<file path="src/rtl/n_bit_square_pkg.sv">
// -----------------------------------------------------------------------------
// n_bit_square_pkg
// Shared constants and a reference squaring function for the pipelined
// unsigned squarer.
//   LATENCY : clock edges from operand presentation to result
//   N_DEF   : default operand width
//   sq_ref  : x*x at full 2*N_DEF precision (golden value for scoreboards)
// -----------------------------------------------------------------------------
package n_bit_square_pkg;

  localparam int LATENCY = 2;
  localparam int N_DEF   = 8;

  // Full-precision square of an N_DEF-bit operand.
  function automatic logic [2*N_DEF-1:0] sq_ref(input logic [N_DEF-1:0] x);
    logic [2*N_DEF-1:0] w_x;
    w_x = {{N_DEF{1'b0}}, x};
    return w_x * w_x;
  endfunction

endpackage

</file>
<file path="src/rtl/n_bit_square_if.sv">
// -----------------------------------------------------------------------------
// n_bit_square_if
// Operand/result bundle of the squarer.
//   num       : unsigned operand (master -> slave)
//   in_valid  : num qualifier     (master -> slave)
//   result    : square, 2N bits   (slave -> master)
//   out_valid : result qualifier  (slave -> master)
// With N_BIT_SQUARE_ACC_EN defined the bundle also carries:
//   acc_clr   : clear the running sum (master -> slave)
//   acc       : running sum of squares, 2N+8 bits (slave -> master)
// -----------------------------------------------------------------------------
interface n_bit_square_if
  import n_bit_square_pkg::*;
#(
  parameter int N = N_DEF
);

  logic [N-1:0]   num;
  logic           in_valid;
  logic [2*N-1:0] result;
  logic           out_valid;
`ifdef N_BIT_SQUARE_ACC_EN
  logic           acc_clr;
  logic [2*N+7:0] acc;

  modport master (output num, output in_valid, output acc_clr,
                  input  result, input out_valid, input acc);
  modport slave  (input  num, input in_valid, input acc_clr,
                  output result, output out_valid, output acc);
`else
  modport master (output num, output in_valid,
                  input  result, input out_valid);
  modport slave  (input  num, input in_valid,
                  output result, output out_valid);
`endif

endinterface

</file>
<file path="src/rtl/n_bit_square_chk.sv">
// -----------------------------------------------------------------------------
// n_bit_square_chk
// Run-time sanity checks for the squarer datapath.
//   clk, rst  : clock and synchronous active-high reset
//   i_carry   : top bit of the 2N+1 bit internal sum; a square of an N-bit
//               value always fits in 2N bits, so this bit must stay clear
// -----------------------------------------------------------------------------
module n_bit_square_chk (
  input logic clk,
  input logic rst,
  input logic i_carry
);

  // The internal sum must never carry past 2N bits outside reset.
  always_ff @(posedge clk) begin
    if (!rst) begin
      assert (i_carry == 1'b0);
    end
  end

endmodule

</file>
<file path="src/rtl/n_bit_square_pp.sv">
// -----------------------------------------------------------------------------
// n_bit_square_pp
// Combinational H x H unsigned partial-product generator.
//   i_a, i_b : H-bit unsigned factors
//   o_p      : 2H-bit full product
// -----------------------------------------------------------------------------
module n_bit_square_pp #(
  parameter int H = 4
) (
  input  logic [H-1:0]   i_a,
  input  logic [H-1:0]   i_b,
  output logic [2*H-1:0] o_p
);

  logic [2*H-1:0] w_a;
  logic [2*H-1:0] w_b;

  // Widen both factors so the multiply is evaluated at full product width.
  always_comb begin
    w_a = {{H{1'b0}}, i_a};
    w_b = {{H{1'b0}}, i_b};
    o_p = w_a * w_b;
  end

endmodule

</file>
<file path="src/rtl/n_bit_square.sv">
// -----------------------------------------------------------------------------
// n_bit_square
// Two-stage pipelined unsigned squarer: result = num * num at 2N bits.
// Stage 1 registers the three half-width partial products hi*hi, hi*lo and
// lo*lo; stage 2 registers their weighted sum. One operand per cycle, fixed
// latency of two edges, valid bit carried alongside the data.
//   clk  : rising-edge clock
//   rst  : synchronous reset, active-high
//   bus  : n_bit_square_if.slave (num, in_valid, result, out_valid)
// Optional build macro N_BIT_SQUARE_ACC_EN adds a running sum of squares
// (bus.acc, 2N+8 bits, wraps) cleared by bus.acc_clr or rst.
// -----------------------------------------------------------------------------
module n_bit_square
  import n_bit_square_pkg::*;
#(
  parameter int N = N_DEF
) (
  input logic            clk,
  input logic            rst,
  n_bit_square_if.slave  bus
);

  localparam int H = N / 2;

  logic [H-1:0]   w_hi;
  logic [H-1:0]   w_lo;
  logic [N-1:0]   w_pp_hh;
  logic [N-1:0]   w_pp_hl;
  logic [N-1:0]   w_pp_ll;

  logic [N-1:0]   r_pp_hh;
  logic [N-1:0]   r_pp_hl;
  logic [N-1:0]   r_pp_ll;
  logic           r_v1;

  logic [2*N:0]   w_sum;
  logic [2*N-1:0] w_result_next;
  logic [2*N-1:0] r_result;
  logic           r_out_valid;

  assign w_hi = bus.num[N-1:H];
  assign w_lo = bus.num[H-1:0];

  n_bit_square_pp #(.H(H)) u_pp_hh (.i_a(w_hi), .i_b(w_hi), .o_p(w_pp_hh));
  n_bit_square_pp #(.H(H)) u_pp_hl (.i_a(w_hi), .i_b(w_lo), .o_p(w_pp_hl));
  n_bit_square_pp #(.H(H)) u_pp_ll (.i_a(w_lo), .i_b(w_lo), .o_p(w_pp_ll));

  // Stage 1: data registers load every cycle; only r_v1 carries qualification.
  always_ff @(posedge clk) begin
    if (rst) begin
      r_pp_hh <= {N{1'b0}};
      r_pp_hl <= {N{1'b0}};
      r_pp_ll <= {N{1'b0}};
      r_v1    <= 1'b0;
    end else begin
      r_pp_hh <= w_pp_hh;
      r_pp_hl <= w_pp_hl;
      r_pp_ll <= w_pp_ll;
      r_v1    <= bus.in_valid;
    end
  end

  // num^2 = hh*2^N + 2*hl*2^H + ll; the cross term appears twice, hence H+1.
  always_comb begin
    w_sum = ({{(N+1){1'b0}}, r_pp_hh} << N)
          + ({{(N+1){1'b0}}, r_pp_hl} << (H+1))
          +  {{(N+1){1'b0}}, r_pp_ll};
    w_result_next = w_sum[2*N-1:0];
  end

  // Stage 2: register the full-precision square and its valid bit.
  always_ff @(posedge clk) begin
    if (rst) begin
      r_result    <= {(2*N){1'b0}};
      r_out_valid <= 1'b0;
    end else begin
      r_result    <= w_result_next;
      r_out_valid <= r_v1;
    end
  end

  assign bus.result    = r_result;
  assign bus.out_valid = r_out_valid;

  n_bit_square_chk u_chk (
    .clk     (clk),
    .rst     (rst),
    .i_carry (w_sum[2*N])
  );

`ifdef N_BIT_SQUARE_ACC_EN
  logic [2*N+7:0] r_acc;
  logic [2*N+7:0] w_sq_ext;

  assign w_sq_ext = {8'b0, w_result_next};

  // Running sum of squares; a clear coinciding with a valid result restarts
  // the sum at that result rather than dropping it.
  always_ff @(posedge clk) begin
    if (rst) begin
      r_acc <= {(2*N+8){1'b0}};
    end else if (bus.acc_clr) begin
      r_acc <= r_v1 ? w_sq_ext : {(2*N+8){1'b0}};
    end else if (r_v1) begin
      r_acc <= r_acc + w_sq_ext;
    end else begin
      r_acc <= r_acc;
    end
  end

  assign bus.acc = r_acc;
`endif

endmodule

</file>
<file path="src/flat_wrapper.sv">
// flat-port wrapper written by rule: the top's interface ports become plain ports
module n_bit_square_flat import n_bit_square_pkg::*;
#(
  parameter int N = N_DEF
)
  (clk, rst, bus_num, bus_in_valid, bus_result, bus_out_valid);
  n_bit_square_if #(.N(N)) bus_i ();
  input logic clk;
  input logic rst;
  input wire logic [$bits(bus_i.num)-1:0] bus_num;
  input wire logic [$bits(bus_i.in_valid)-1:0] bus_in_valid;
  output wire logic [$bits(bus_i.result)-1:0] bus_result;
  output wire logic [$bits(bus_i.out_valid)-1:0] bus_out_valid;
  assign bus_i.num = bus_num;
  assign bus_i.in_valid = bus_in_valid;
  assign bus_result = bus_i.result;
  assign bus_out_valid = bus_i.out_valid;
  n_bit_square #(.N(N)) u_core (.clk(clk), .rst(rst), .bus(bus_i));
endmodule
</file>
<file path="config.mk">
export PLATFORM = asap7
export DESIGN_NAME = n_bit_square_flat
export DESIGN_NICKNAME = d
export VERILOG_FILES = /design/src/rtl/n_bit_square_pkg.sv /design/src/rtl/n_bit_square_if.sv /design/src/rtl/n_bit_square_chk.sv /design/src/rtl/n_bit_square_pp.sv /design/src/rtl/n_bit_square.sv /design/src/flat_wrapper.sv
export SDC_FILE = /design/constraint.sdc
export NUM_CORES = 1
export LEC_CHECK = 0
export ABC_AREA = 1
export BUFFER_PORTS_ARGS = -buffer_cell BUFx2_ASAP7_75t_R
export CORE_MARGIN = 1
export CORE_UTILIZATION = 50
export CORNER = BC
export CTS_BUF_LIST = BUFx8_ASAP7_75t_R BUFx16f_ASAP7_75t_R
export DETAILED_ROUTE_END_ITERATION = 10
export PLACE_DENSITY = 0.73
export SLEW_MARGIN = 25
export SYNTH_ARGS = -nofsm -noshare
export SYNTH_HDL_FRONTEND = slang
export SYNTH_HIERARCHICAL = 1
export SYNTH_MINIMUM_KEEP_SIZE = 0
export SYNTH_SLANG_ARGS = --single-unit
</file>
<file path="constraint.sdc">
# times in ps, capacitances in fF
create_clock -name clk -period 300 [get_ports clk]
set_clock_uncertainty 10 [all_clocks]
set_input_delay 60 -clock clk [delete_from_list [all_inputs] [get_ports clk]]
set_output_delay 60 -clock clk [all_outputs]
set_load 0.5 [all_outputs]
</file>
# Word level (Yosys, flattened, before mapping)
# Index checks and enable logic that the tools add are counted.
dict set report classes {
  addsub 2
  multipliers 3
}
# operator count
set op_table {}
lappend op_table {{$mul 4x4->8} 3}
lappend op_table {{$add 16x13->16} 1}
lappend op_table {{$add 16x8->16} 1}
dict set report word_totals {
  elab_cells 11
  out_inout_bits 17
  register_bits 42
  in_bits 11
}

# Depth between registers and ports, before layout
# Gate-level depths: netlist of the first run.
dict set report depth {
  word_depth 2
  mapped_depth 13
  depth_no_buf 12
}

# Cells and area by module
# Netlist of the first run, hierarchy kept.
# mod area_each_um2 seq_area_each_um2 instances cells_per_inst
set by_module_without_submodules {}
lappend by_module_without_submodules {n_bit_square_pp 9.025 0.000 3 81}
lappend by_module_without_submodules {n_bit_square 24.684 12.247 1 183}

# Worst setup path after synthesis of the first run
# Ideal clock, no wire load.
dict set report synth_timing {
  kind {input -> register}
  start {input port bus_num[2]}
  end {register u_core.r_pp_hl[6]}
  n_path_buf 1
  slack_ps -21.1
  setup_ps 15.0
  required_time_ps 275.0
  arrival_ps 296.1
  cell_stages 13
  cell_sequence {BUFx6f -> NAND2x2 -> NOR2x1 -> NOR2x1 -> XOR2x2 -> FAx1 -> INVx1 -> FAx1 -> INVx1 -> OAI21x1 -> AOI21x1 -> XOR2x1 -> AND2x2}
}
dict set report synth_between {
  elab_chain_len 1
}
# item line
set synth_rtl {}
lappend synth_rtl {{start: declaration} flat_wrapper.sv:10} ;# input wire logic [$bits(bus_i.num)-1:0] bus_num;
lappend synth_rtl {{$mul 4x4->8} n_bit_square_pp.sv:22} ;# o_p = w_a * w_b;
lappend synth_rtl {{net u_core.w_pp_hl[6]} n_bit_square.sv:28} ;# logic [N-1:0] w_pp_hl;
lappend synth_rtl {{end signal: assignment} n_bit_square.sv:52} ;# r_pp_hl <= {N{1'b0}};
lappend synth_rtl {{end signal: assignment} n_bit_square.sv:57} ;# r_pp_hl <= w_pp_hl;
lappend synth_rtl {{end: declaration} n_bit_square.sv:32} ;# logic [N-1:0] r_pp_hl;
# The timed path passes the listed nets, and every way through them passes these cells.
# A chain may end at the register's enable or synchronous reset.

# Worst setup path after layout of the first run
# Same ends and word-level chain as after synthesis.

==> flow_summary.json, run 1 <==
{
  "run_status": "completed",
  "grtUsageTotal_pct": 5.71,
  "grt_pass1_wl_um": 1170,
  "maxClockFrequency_mhz": 3580,
  "coreArea_um2": 101,
  "reg2reg_setup_slack_ps": 108,
  "intPower_w": 0.000477,
  "place_area_um2": 61.1,
  "r2r-end": "u_core/bus.result[14]",
  "synth-seq-area-share_pct": 23.7,
  "synthDistinctLibCells": 24,
  "syn-num-nets": 447,
  "cp-start-kind": "input pin",
  "worstPathRequired_ps": 319,
  "syn_area_per_cell_um2": 0.122,
  "clkSinkCount": 42,
  "firstDrtPassIters": 2,
  "final_cells": 596,
  "final_cell_mix": "68 x BUFx3, 62 x NOR2x1, 55 x INVx1, 51 x NAND2x1, 50 x AND2x2",
  "vias": 3062,
  "fin_nets": 542,
  "worst_r2r_path_depth": 9,
  "ctsResizeCount": 0,
  "h-tree-depth": 2,
  "synth_largest_area_cell": "DFFHQNx1",
  "start_util_pct": 51.3,
  "drive_gt1_share_pct": 42.3,
  "preCtsSetupSlack_ps": -23.3,
  "syn2layout_area_growth_pct": 20.2,
  "pin_count": 28,
  "gp_congestion": 0.499,
  "slew_violations": 0,
  "stdcell_area_um2": 62.2,
  "rsz0062_at_grt": "false",
  "port_buffers": 27,
  "path_clk_slew_ps": 12,
  "root_buffer": "BUFx8",
  "ctsHoldBuffers": 0,
  "ant_nets": 0,
  "synth-seq-cells": 42,
  "drt_iter0_drc": 27,
  "relSlewSlack_pct": 76.1,
  "setup_violations": 0,
  "insertion_delay_ps": 37,
  "layout_setup_ws_ps": 20.4,
  "p_switching_w": 0.000241,
  "routed_wl_um": 615,
  "cts_tree": "done",
  "dp_hpwl_um": 573,
  "drv_cap": 0,
  "ys_async_sr_fraction_pct": 0,
  "grt_pass1_vias": 3068,
  "fp-row-count": 37,
  "netlist_area_um2": 51.8,
  "p_comb_share_pct": 41.9,
  "layout_worst_path_cycle_share_pct": 93.2,
  "crit_fanout": 8,
  "nFillCells": 542,
  "regToRegStartpoint": "u_core/r_pp_ll[5]",
  "p_sw_share_pct": 33.6,
  "worstSetupPathType": "in2reg",
  "hold_viol_final": 0,
  "p_per_area_mw_per_mm2": 11600,
  "ys_warn_count": 36,
  "seq_power_share_pct": 36.2,
  "vias_per_cell": 5.14,
  "synth_ff_type": "DFFHQNx1",
  "die_h_um": 12.2,
  "dieArea_um2": 148,
  "cts_made_buffers": 5,
  "drc": 0,
  "endpoint_kind": "flop",
  "grt-ovfl-total": 0,
  "die_width_um": 12.2,
  "layout_commonest_cell": "BUFx3",
  "fin_crit_ps": 280,
  "dpl.cell_count": 588,
  "diodes": 0,
  "endpoint": "u_core/r_pp_hl[6]",
  "yosys-top-cells-area": "DFFHQNx1 24%, NOR2x1 10%, NAND2x1 8.6%",
  "syn_inst": 426,
  "wire_per_inst_um": 1.03,
  "yosysTopAreaCellShare_pct": 23.7,
  "p_leak_nw": 44.9,
  "worstSetupStartpoint": "bus_num[2]",
  "arrival_ps": 299,
  "vdd_drop_max_mv": 5.15,
  "cts_buffer_depth": 2,
  "hold_path.class": "reg2reg",
  "clkPwrFrac_pct": 21.8,
  "grt_max_degree": 18,
  "worst_pin_slew_ps": 76.6,
  "cts_setup_buffers": 0
}
[flip-flops by register name, indices dropped and copies added, names as in the netlist]
| register | cells |
|---|---|
| u_core/bus.out_valid | 1 |
| u_core/bus.result | 16 |
| u_core/r_pp_hl | 8 |
| u_core/r_v1 | 1 |
| u_core/r_pp_ll | 8 |
| u_core/r_pp_hh | 8 |
[critical path: stages]
cell	delay, ps
BUFx2	23
NAND2x2	14
NOR2x1	12
NOR2x1	10
XOR2x2	21
FAx1	46
INVx1	24
FAx1	20
INVx1	13
OAI21x1	10
AOI21x1	12
XOR2x1	16
AND2x2	15
[power by group through the flow]
stage	Combinational [W]	Clock, W	Sequential, W
floorplan	0.000238	0	0.000266
global route	0.000316	0.000166	0.000262
CTS	0.000304	0.000159	0.000261
detailed placement	0.000304	0	0.000267
global placement	0.000301	0	0.000267
finish	0.000301	0.000157	0.000260
[worst min-delay path by stage]
| stage | from | slack [ps] | depth (start not counted) | endpoint |
|---|---|---|---|---|
| finish | u_core/r_pp_ll[0] | 22 | 1 | u_core/bus.result[0] |
| floorplan | u_core/r_v1 | 23 | 1 | u_core/bus.out_valid |
| detailed placement | u_core/r_pp_ll[2] | 23 | 1 | u_core/bus.result[2] |
| CTS | u_core/r_pp_ll[2] | 23 | 1 | u_core/bus.result[2] |
| global route | bus_in_valid | 24 | 2 | u_core/r_v1 |
| global placement | u_core/r_pp_ll[2] | 23 | 1 | u_core/bus.result[2] |
[through the flow]
stage	total power [W]	setup TNS, ps	hold WS (ps)	utilization [%]
5_1_grt	0.000744	0	24.0	61.7
3_5_place_dp	0.000571	-191	23.3	60.6
4_1_cts	0.000725	0	22.6	61.7
2_1_floorplan	0.000504	-38.4	22.8	-
3_3_place_gp	0.000567	-154	22.9	60.6
6_report	0.000719	0	22.5	61.7
[cell families (layout without fill, tap and decap cells)]
kind of cell	Yosys count	in the layout	share of synthesized area (%)
simple gates	199	199	37.2
buf+inv	72	168	7.77
compound gates	57	57	12.7
xor+xnor	43	43	13.9
flops	42	42	23.7
fa+ha+maj	13	13	4.70
[layer usage]
metal / track usage [%] / up-vias / wire (um)
M7: 0 / - / 0
M6: 0 / 0 / 0
M5: 1.71 / 0 / 13
M4: 1.12 / 15 / 29
M3: 12.7 / 54 / 330
M2: 12.1 / 1587 / 241
M1: - / 1406 / -
[cell type report]
class	instances	area, um2	share of cell area (%)
repair buffers	98	8.35	13.4
inverters	62	2.86	4.59
flip-flops and latches	42	12.2	19.7
clock inverters	3	0.248	0.398
clock buffers	5	0.875	1.41
well taps	74	2.16	3.47
multi-input cells	312	35.5	57.0
[synthesized netlist by cell type, drive strengths merged (3+ instances only)]
cell type	number
DFFHQN	42
AND2	56
AOI21	25
FA	10
BUF	10
NAND2	73
XOR2	41
NOR2	66
OAI21	23
AOI22	3
AO21	6
MAJ	3
INV	62
Power figures use the tool's default switching activity.
==> run 2, diff against run 1 <==
--- a/config.mk
+++ b/config.mk
@@ -5,7 +5,6 @@
 export SDC_FILE = /design/constraint.sdc
 export NUM_CORES = 1
 export LEC_CHECK = 0
-export ABC_AREA = 1
 export BUFFER_PORTS_ARGS = -buffer_cell BUFx2_ASAP7_75t_R
 export CORE_MARGIN = 1
 export CORE_UTILIZATION = 50
==> run 2 against run 1 <==
Effect of this change:
- combinational power is 3% lower
- register-to-register slack got worse by 29 ps
- critical endpoint is now u_core/r_pp_hh[6]
- core utilization decreased by 0.70 points
- fmax decreased by 5.1%
- clock power is 10% higher
- largest cell class unchanged
- largest power group unchanged
- area after synthesis fell by 4.7%
==> flow_summary.json, run 2 <==
{
  "setup_violations": 0,
  "netlist_area_um2": 49.3,
  "hold_viol_final": 0,
  "endpoint_kind": "flop",
  "wire_per_inst_um": 1.17,
  "insertion_delay_ps": 36,
  "syn_area_per_cell_um2": 0.127,
  "vdd_drop_max_mv": 5.62,
  "layout_commonest_cell": "AND2x2",
  "syn_inst": 388,
  "maxClockFrequency_mhz": 3390,
  "crit_fanout": 5,
  "cts_buffer_depth": 2,
  "grtUsageTotal_pct": 5.99,
  "yosysMostFrequentCell": "AND2x2",
  "synth_largest_area_cell": "DFFHQNx1",
  "dieArea_um2": 142,
  "largest_reg_flops": 16,
  "relSlewSlack_pct": 79.3,
  "drt_iter0_drc": 56,
  "start_util_pct": 51.3,
  "grt_pass1_vias": 2908,
  "rsz0062_at_grt": "true",
  "cts_tree": "done",
  "ys_async_sr_fraction_pct": 0,
  "hold_path.class": "reg2reg",
  "routed.top_layer": "M5",
  "port_buffers": 27,
  "path_delay_family": "XOR/XNOR gates",
  "worst_r2r_path_depth": 7,
  "worstSetupStartpoint": "bus_num[6]",
  "arrival_ps": 317,
  "worst_pin_slew_ps": 66.3,
  "fin_crit_ps": 295,
  "path_clk_slew_ps": 11,
  "finalPower_w": 0.000728,
  "worstSetupPathType": "in2reg",
  "reg2reg_setup_slack_ps": 79,
  "drc": 0,
  "die_h_um": 11.9,
  "yosysTopAreaCellShare_pct": 24.8,
  "r2r-end": "u_core/bus.result[13]",
  "layout_worst_path_cycle_share_pct": 98.2,
  "coreArea_um2": 96.1,
  "syn-num-nets": 409,
  "firstDrtPassIters": 3,
  "ant_nets": 0,
  "fin_nets": 485,
  "grt_pass1_wl_um": 1150,
  "vias_per_cell": 5.62,
  "yosys-top-cells-count": "71 x AND2x2, 42 x DFFHQNx1, 41 x INVx1",
  "p_leak_nw": 43.6,
  "finalCoreUtilization_pct": 61.0,
  "grt_max_degree": 27,
  "synth_ff_type": "DFFHQNx1",
  "ys_warn_count": 36,
  "slew_violations": 0,
  "cp-start-kind": "input pin",
  "synthDistinctLibCells": 35,
  "cts_made_buffers": 5,
  "worstPathRequired_ps": 322,
  "endpoint": "u_core/r_pp_hh[6]",
  "run_status": "completed",
  "fp-row-count": 36,
  "synth-seq-area-share_pct": 24.8,
  "yosys-top-cells-area": "DFFHQNx1 25%, AND2x2 13%, XNOR2x2 7.5%",
  "root_buffer": "BUFx8",
  "drive_gt1_share_pct": 56.3,
  "dpl.cell_count": 528,
  "grt-ovfl-total": 0,
  "synth-seq-cells": 42,
  "vias": 3011,
  "fin_setup_tns_ps": 0,
  "regToRegStartpoint": "u_core/r_pp_hl[0]",
  "place_area_um2": 56.8,
  "gp_congestion": 0.500,
  "wl_m3_um": 320,
  "max_stage_delay_ps": 46,
  "path_depth": 12,
  "stdcell_area_um2": 58.6,
  "wl_m2_um": 247,
  "cp_slowest_cell": "FAx1",
  "final_cell_mix": "65 x AND2x2, 58 x BUFx3, 42 x INVx1, 42 x DFFHQNx1, 25 x BUFx2",
  "die_width_um": 11.9,
  "p_per_area_mw_per_mm2": 12400,
  "syn2layout_area_growth_pct": 18.8,
  "diodes": 0,
  "dp_hpwl_um": 554,
  "h-tree-depth": 2,
  "path_cells": "BUFx2, AND2x4, XNOR2x2, XNOR2x2, FAx1, BUFx3, INVx1, FAx1, OA211x2, OA33x2, XOR2x1, AND2x2",
  "final_cells": 536,
  "wl_m4_um": 42,
  "path_buf_inv": 3,
  "whs_path_depth": 1,
  "routed_wl_um": 628,
  "drv_cap": 0,
  "pin_count": 28,
  "min-delay-start": "u_core/r_pp_ll[1]",
  "clkSinkCount": 42
}
[run 2: power breakdown]
group / leakage [nW] / internal (W) / switching (W)
clock network: 1.10 / 0.000106 / 0.0000667
logic: 35.7 / 0.000174 / 0.000119
registers: 6.80 / 0.000246 / 0.0000160
total: 43.6 / 0.000526 / 0.000202
[run 2: layout make-up]
type	instances	area, um2
fill	523	37.5
multi-input combinational	286	33.3
sequential	42	12.2
timing repair buffer	88	7.86
tap	72	2.10
inverter	41	1.79
clock buffer	6	1.20
clock inverter	1	0.0437
[run 2: logic make-up (layout without fill, tap and decap cells)]
logic type / count (synthesis) / count (layout) / share of synthesized area [%]
flops: 42 / 42 / 24.8
buf+inv: 60 / 136 / 8.25
compound gates: 67 / 67 / 16.3
xor+xnor: 48 / 48 / 16.0
simple gates: 153 / 153 / 28.3
fa+ha+maj: 18 / 18 / 6.27
[run 2: repair_timing]
item	in CTS	in global routing
resized for setup	2	9
endpoints found under the setup margin	1	3
setup buffers	0	1
hold buffers	0	0
pin swaps	4	9
[run 2: per-stage QoR]
stage | setup WS [ps] | hold slack, ps
5_1_grt | -0.968 | 23.1
4_1_cts | 0.390 | 22.5
3_5_place_dp | -44.2 | 23.1
2_1_floorplan | -37.5 | 22.7
6_report | 5.29 | 22.5
3_3_place_gp | -40.3 | 23.0
[run 2: per-layer routing]
layer | up-vias | global-route usage (%)
M1 | 1362 | -
M7 | - | 0
M3 | 64 | 12.6
M2 | 1572 | 12.9
M4 | 13 | 1.52
M6 | 0 | 0
M5 | 0 | 2.03
[run 2: worst min path at each step]
stage                            to  slack [ps]
2_1_floorplan  u_core/bus.out_valid          23
3_3_place_gp   u_core/bus.out_valid          23
3_5_place_dp   u_core/bus.result[1]          23
4_1_cts        u_core/bus.result[1]          22
5_1_grt        u_core/bus.result[1]          23
6_report       u_core/bus.result[1]          22
==> run 3, diff against run 2 <==
--- a/config.mk
+++ b/config.mk
@@ -11,7 +11,7 @@
 export CORNER = BC
 export CTS_BUF_LIST = BUFx8_ASAP7_75t_R BUFx16f_ASAP7_75t_R
 export DETAILED_ROUTE_END_ITERATION = 10
-export PLACE_DENSITY = 0.73
+export PLACE_DENSITY = 0.7
 export SLEW_MARGIN = 25
 export SYNTH_ARGS = -nofsm -noshare
 export SYNTH_HDL_FRONTEND = slang
==> constraint.sdc (replaced) <==
# times in ps, capacitances in fF
create_clock -name clk -period 310 [get_ports clk]
set_clock_uncertainty 10 [all_clocks]
set_input_delay 62 -clock clk [delete_from_list [all_inputs] [get_ports clk]]
set_output_delay 62 -clock clk [all_outputs]
set_load 0.5 [all_outputs]
==> run 3 against run 2 <==
Effect of this change:
- global-route usage barely moved
- wire length rose by 1.3%
- sequential share of layout area rose by 0.49 points
- final cell count down 1.5%
- critical path depth unchanged
- critical path type unchanged
- critical endpoint is now u_core/r_pp_hl[6]
- largest power group unchanged
==> flow_summary.json, run 3 (synthesis results as in run 2) <==
{
  "arrival_ps": 324,
  "path_buf_inv": 3,
  "h-tree-depth": 2,
  "pin_count": 28,
  "drc": 0,
  "worstSetupPathType": "in2reg",
  "grtUsageTotal_pct": 5.95,
  "root_buffer": "BUFx8",
  "grt_pass1_wl_um": 1140,
  "fin_setup_tns_ps": 0,
  "worstPathRequired_ps": 332,
  "firstDrtPassIters": 3,
  "path_delay_family": "adder cells",
  "routed_wl_um": 636,
  "intPower_w": 0.000477,
  "vias_per_cell": 5.64,
  "crit_fanout": 5,
  "wire_per_inst_um": 1.20,
  "clkPwrFrac_pct": 20.9,
  "slew_violations": 0,
  "p_comb_share_pct": 41.3,
  "stdcell_area_um2": 57.2,
  "seq_power_share_pct": 37.7,
  "fp-row-count": 36,
  "setup_violations": 0,
  "ant_nets": 0,
  "hold_path.class": "reg2reg",
  "vdd_drop_max_mv": 4.38,
  "layout_worst_path_cycle_share_pct": 97.4,
  "place_area_um2": 56.1,
  "syn2layout_area_growth_pct": 16.1,
  "p_switching_w": 0.000195,
  "grt_max_degree": 28,
  "final_cell_mix": "65 x AND2x2, 48 x BUFx3, 43 x INVx1, 42 x DFFHQNx1, 27 x BUFx2",
  "worst_pin_slew_ps": 54.1,
  "relSlewSlack_pct": 83.1,
  "p_sw_share_pct": 29.0,
  "dp_hpwl_um": 553,
  "cp_slowest_cell": "FAx1",
  "p_per_area_mw_per_mm2": 11700,
  "finalPower_w": 0.000672,
  "endpoint_kind": "flop",
  "die_h_um": 11.9,
  "gp_congestion": 0.506,
  "p_leak_nw": 42.0,
  "clkSinkCount": 42,
  "port_buffers": 27,
  "preCtsSetupSlack_ps": -51.9,
  "rsz0062_at_grt": "true",
  "die_width_um": 11.9,
  "hold_viol_final": 0,
  "layout_setup_ws_ps": 8.12,
  "path_clk_slew_ps": 12,
  "start_util_pct": 51.3,
  "coreArea_um2": 96.1,
  "drt_iter0_drc": 46,
  "nFillCells": 525,
  "grt_pass1_vias": 2820,
  "diodes": 0,
  "drv_cap": 0,
  "fin_crit_ps": 302,
  "final_cells": 528,
  "maxClockFrequency_mhz": 3310,
  "grt-ovfl-total": 0,
  "dpl.cell_count": 519,
  "path_cells": "BUFx2, BUFx6f, AND2x4, XNOR2x2, XNOR2x2, FAx1, INVx1, FAx1, OA211x2, OA33x2, XOR2x1, AND2x2",
  "drive_gt1_share_pct": 55.3,
  "largest_reg_flops": 16,
  "cp-start-kind": "input pin",
  "cts_buffer_depth": 2,
  "fin_nets": 476,
  "layout_commonest_cell": "AND2x2",
  "vias": 2977,
  "cts_tree": "done",
  "dieArea_um2": 142,
  "max_stage_delay_ps": 50,
  "cts_made_buffers": 5,
  "ctsHoldBuffers": 0,
  "insertion_delay_ps": 36,
  "run_status": "completed"
}
[run 3: final timing paths]
kind,startpoint,to,slack (ps),cells past startpoint
worst max-delay path,bus_num[4],u_core/r_pp_hl[6],8,12
worst min-delay path,u_core/r_pp_ll[2],u_core/bus.result[2],22,1
worst max register to register,u_core/r_pp_hl[0],u_core/bus.result[13],85,7
worst min register to register,u_core/r_pp_ll[2],u_core/bus.result[2],22,1
[run 3: final cells by class]
cell class	instances	area, um2	area share [%]
multi-input cells	286	33.3	58.3
flip-flops and latches	42	12.2	21.4
repair buffers	79	6.72	11.7
well taps	72	2.10	3.67
inverters	41	1.79	3.13
clock buffers	5	0.875	1.53
clock inverters	3	0.160	0.280
[run 3: stage by stage]
| stage | util, % | hold WS [ps] |
|---|---|---|
| 2_1_floorplan | - | 22.7 |
| 6_report | 59.6 | 22.2 |
| 5_1_grt | 59.6 | 23.3 |
| 3_5_place_dp | 58.4 | 23.4 |
| 4_1_cts | 59.6 | 22.7 |
| 3_3_place_gp | 58.4 | 23.0 |
[run 3: timing repair]
action,in CTS,in global routing
setup buffers,1,0
endpoints found under the setup margin,1,2
pin swaps,1,1
resized for setup,0,1
[run 3: power groups by stage]
stage / logic (W) / registers (W) / clock network (W)
6_report: 0.000278 / 0.000254 / 0.000141
5_1_grt: 0.000291 / 0.000255 / 0.000148
4_1_cts: 0.000279 / 0.000254 / 0.000143
3_5_place_dp: 0.000277 / 0.000260 / 0
3_3_place_gp: 0.000274 / 0.000259 / 0
2_1_floorplan: 0.000229 / 0.000259 / 0
[run 3: metal layers]
layer	up-vias	wire (um)	global-route usage, %	share of wire (%)
M2	1538	260	13.4	41
M7	-	0	0	0
M5	0	13	1.43	2.0
M1	1344	-	-	-
M4	13	47	1.61	7.4
M6	0	0	0	0
M3	82	315	12.4	50
[run 3: worst register-to-register path, delay by kind of cell (launching register included)]
family                     cells  stage delay, ps
adders and majority gates      3              76
DFF                            1              44
AOI/OAI and AO/OA              1              31
xor gates and xnor gates       1              28
and+or+nand+nor                2              29
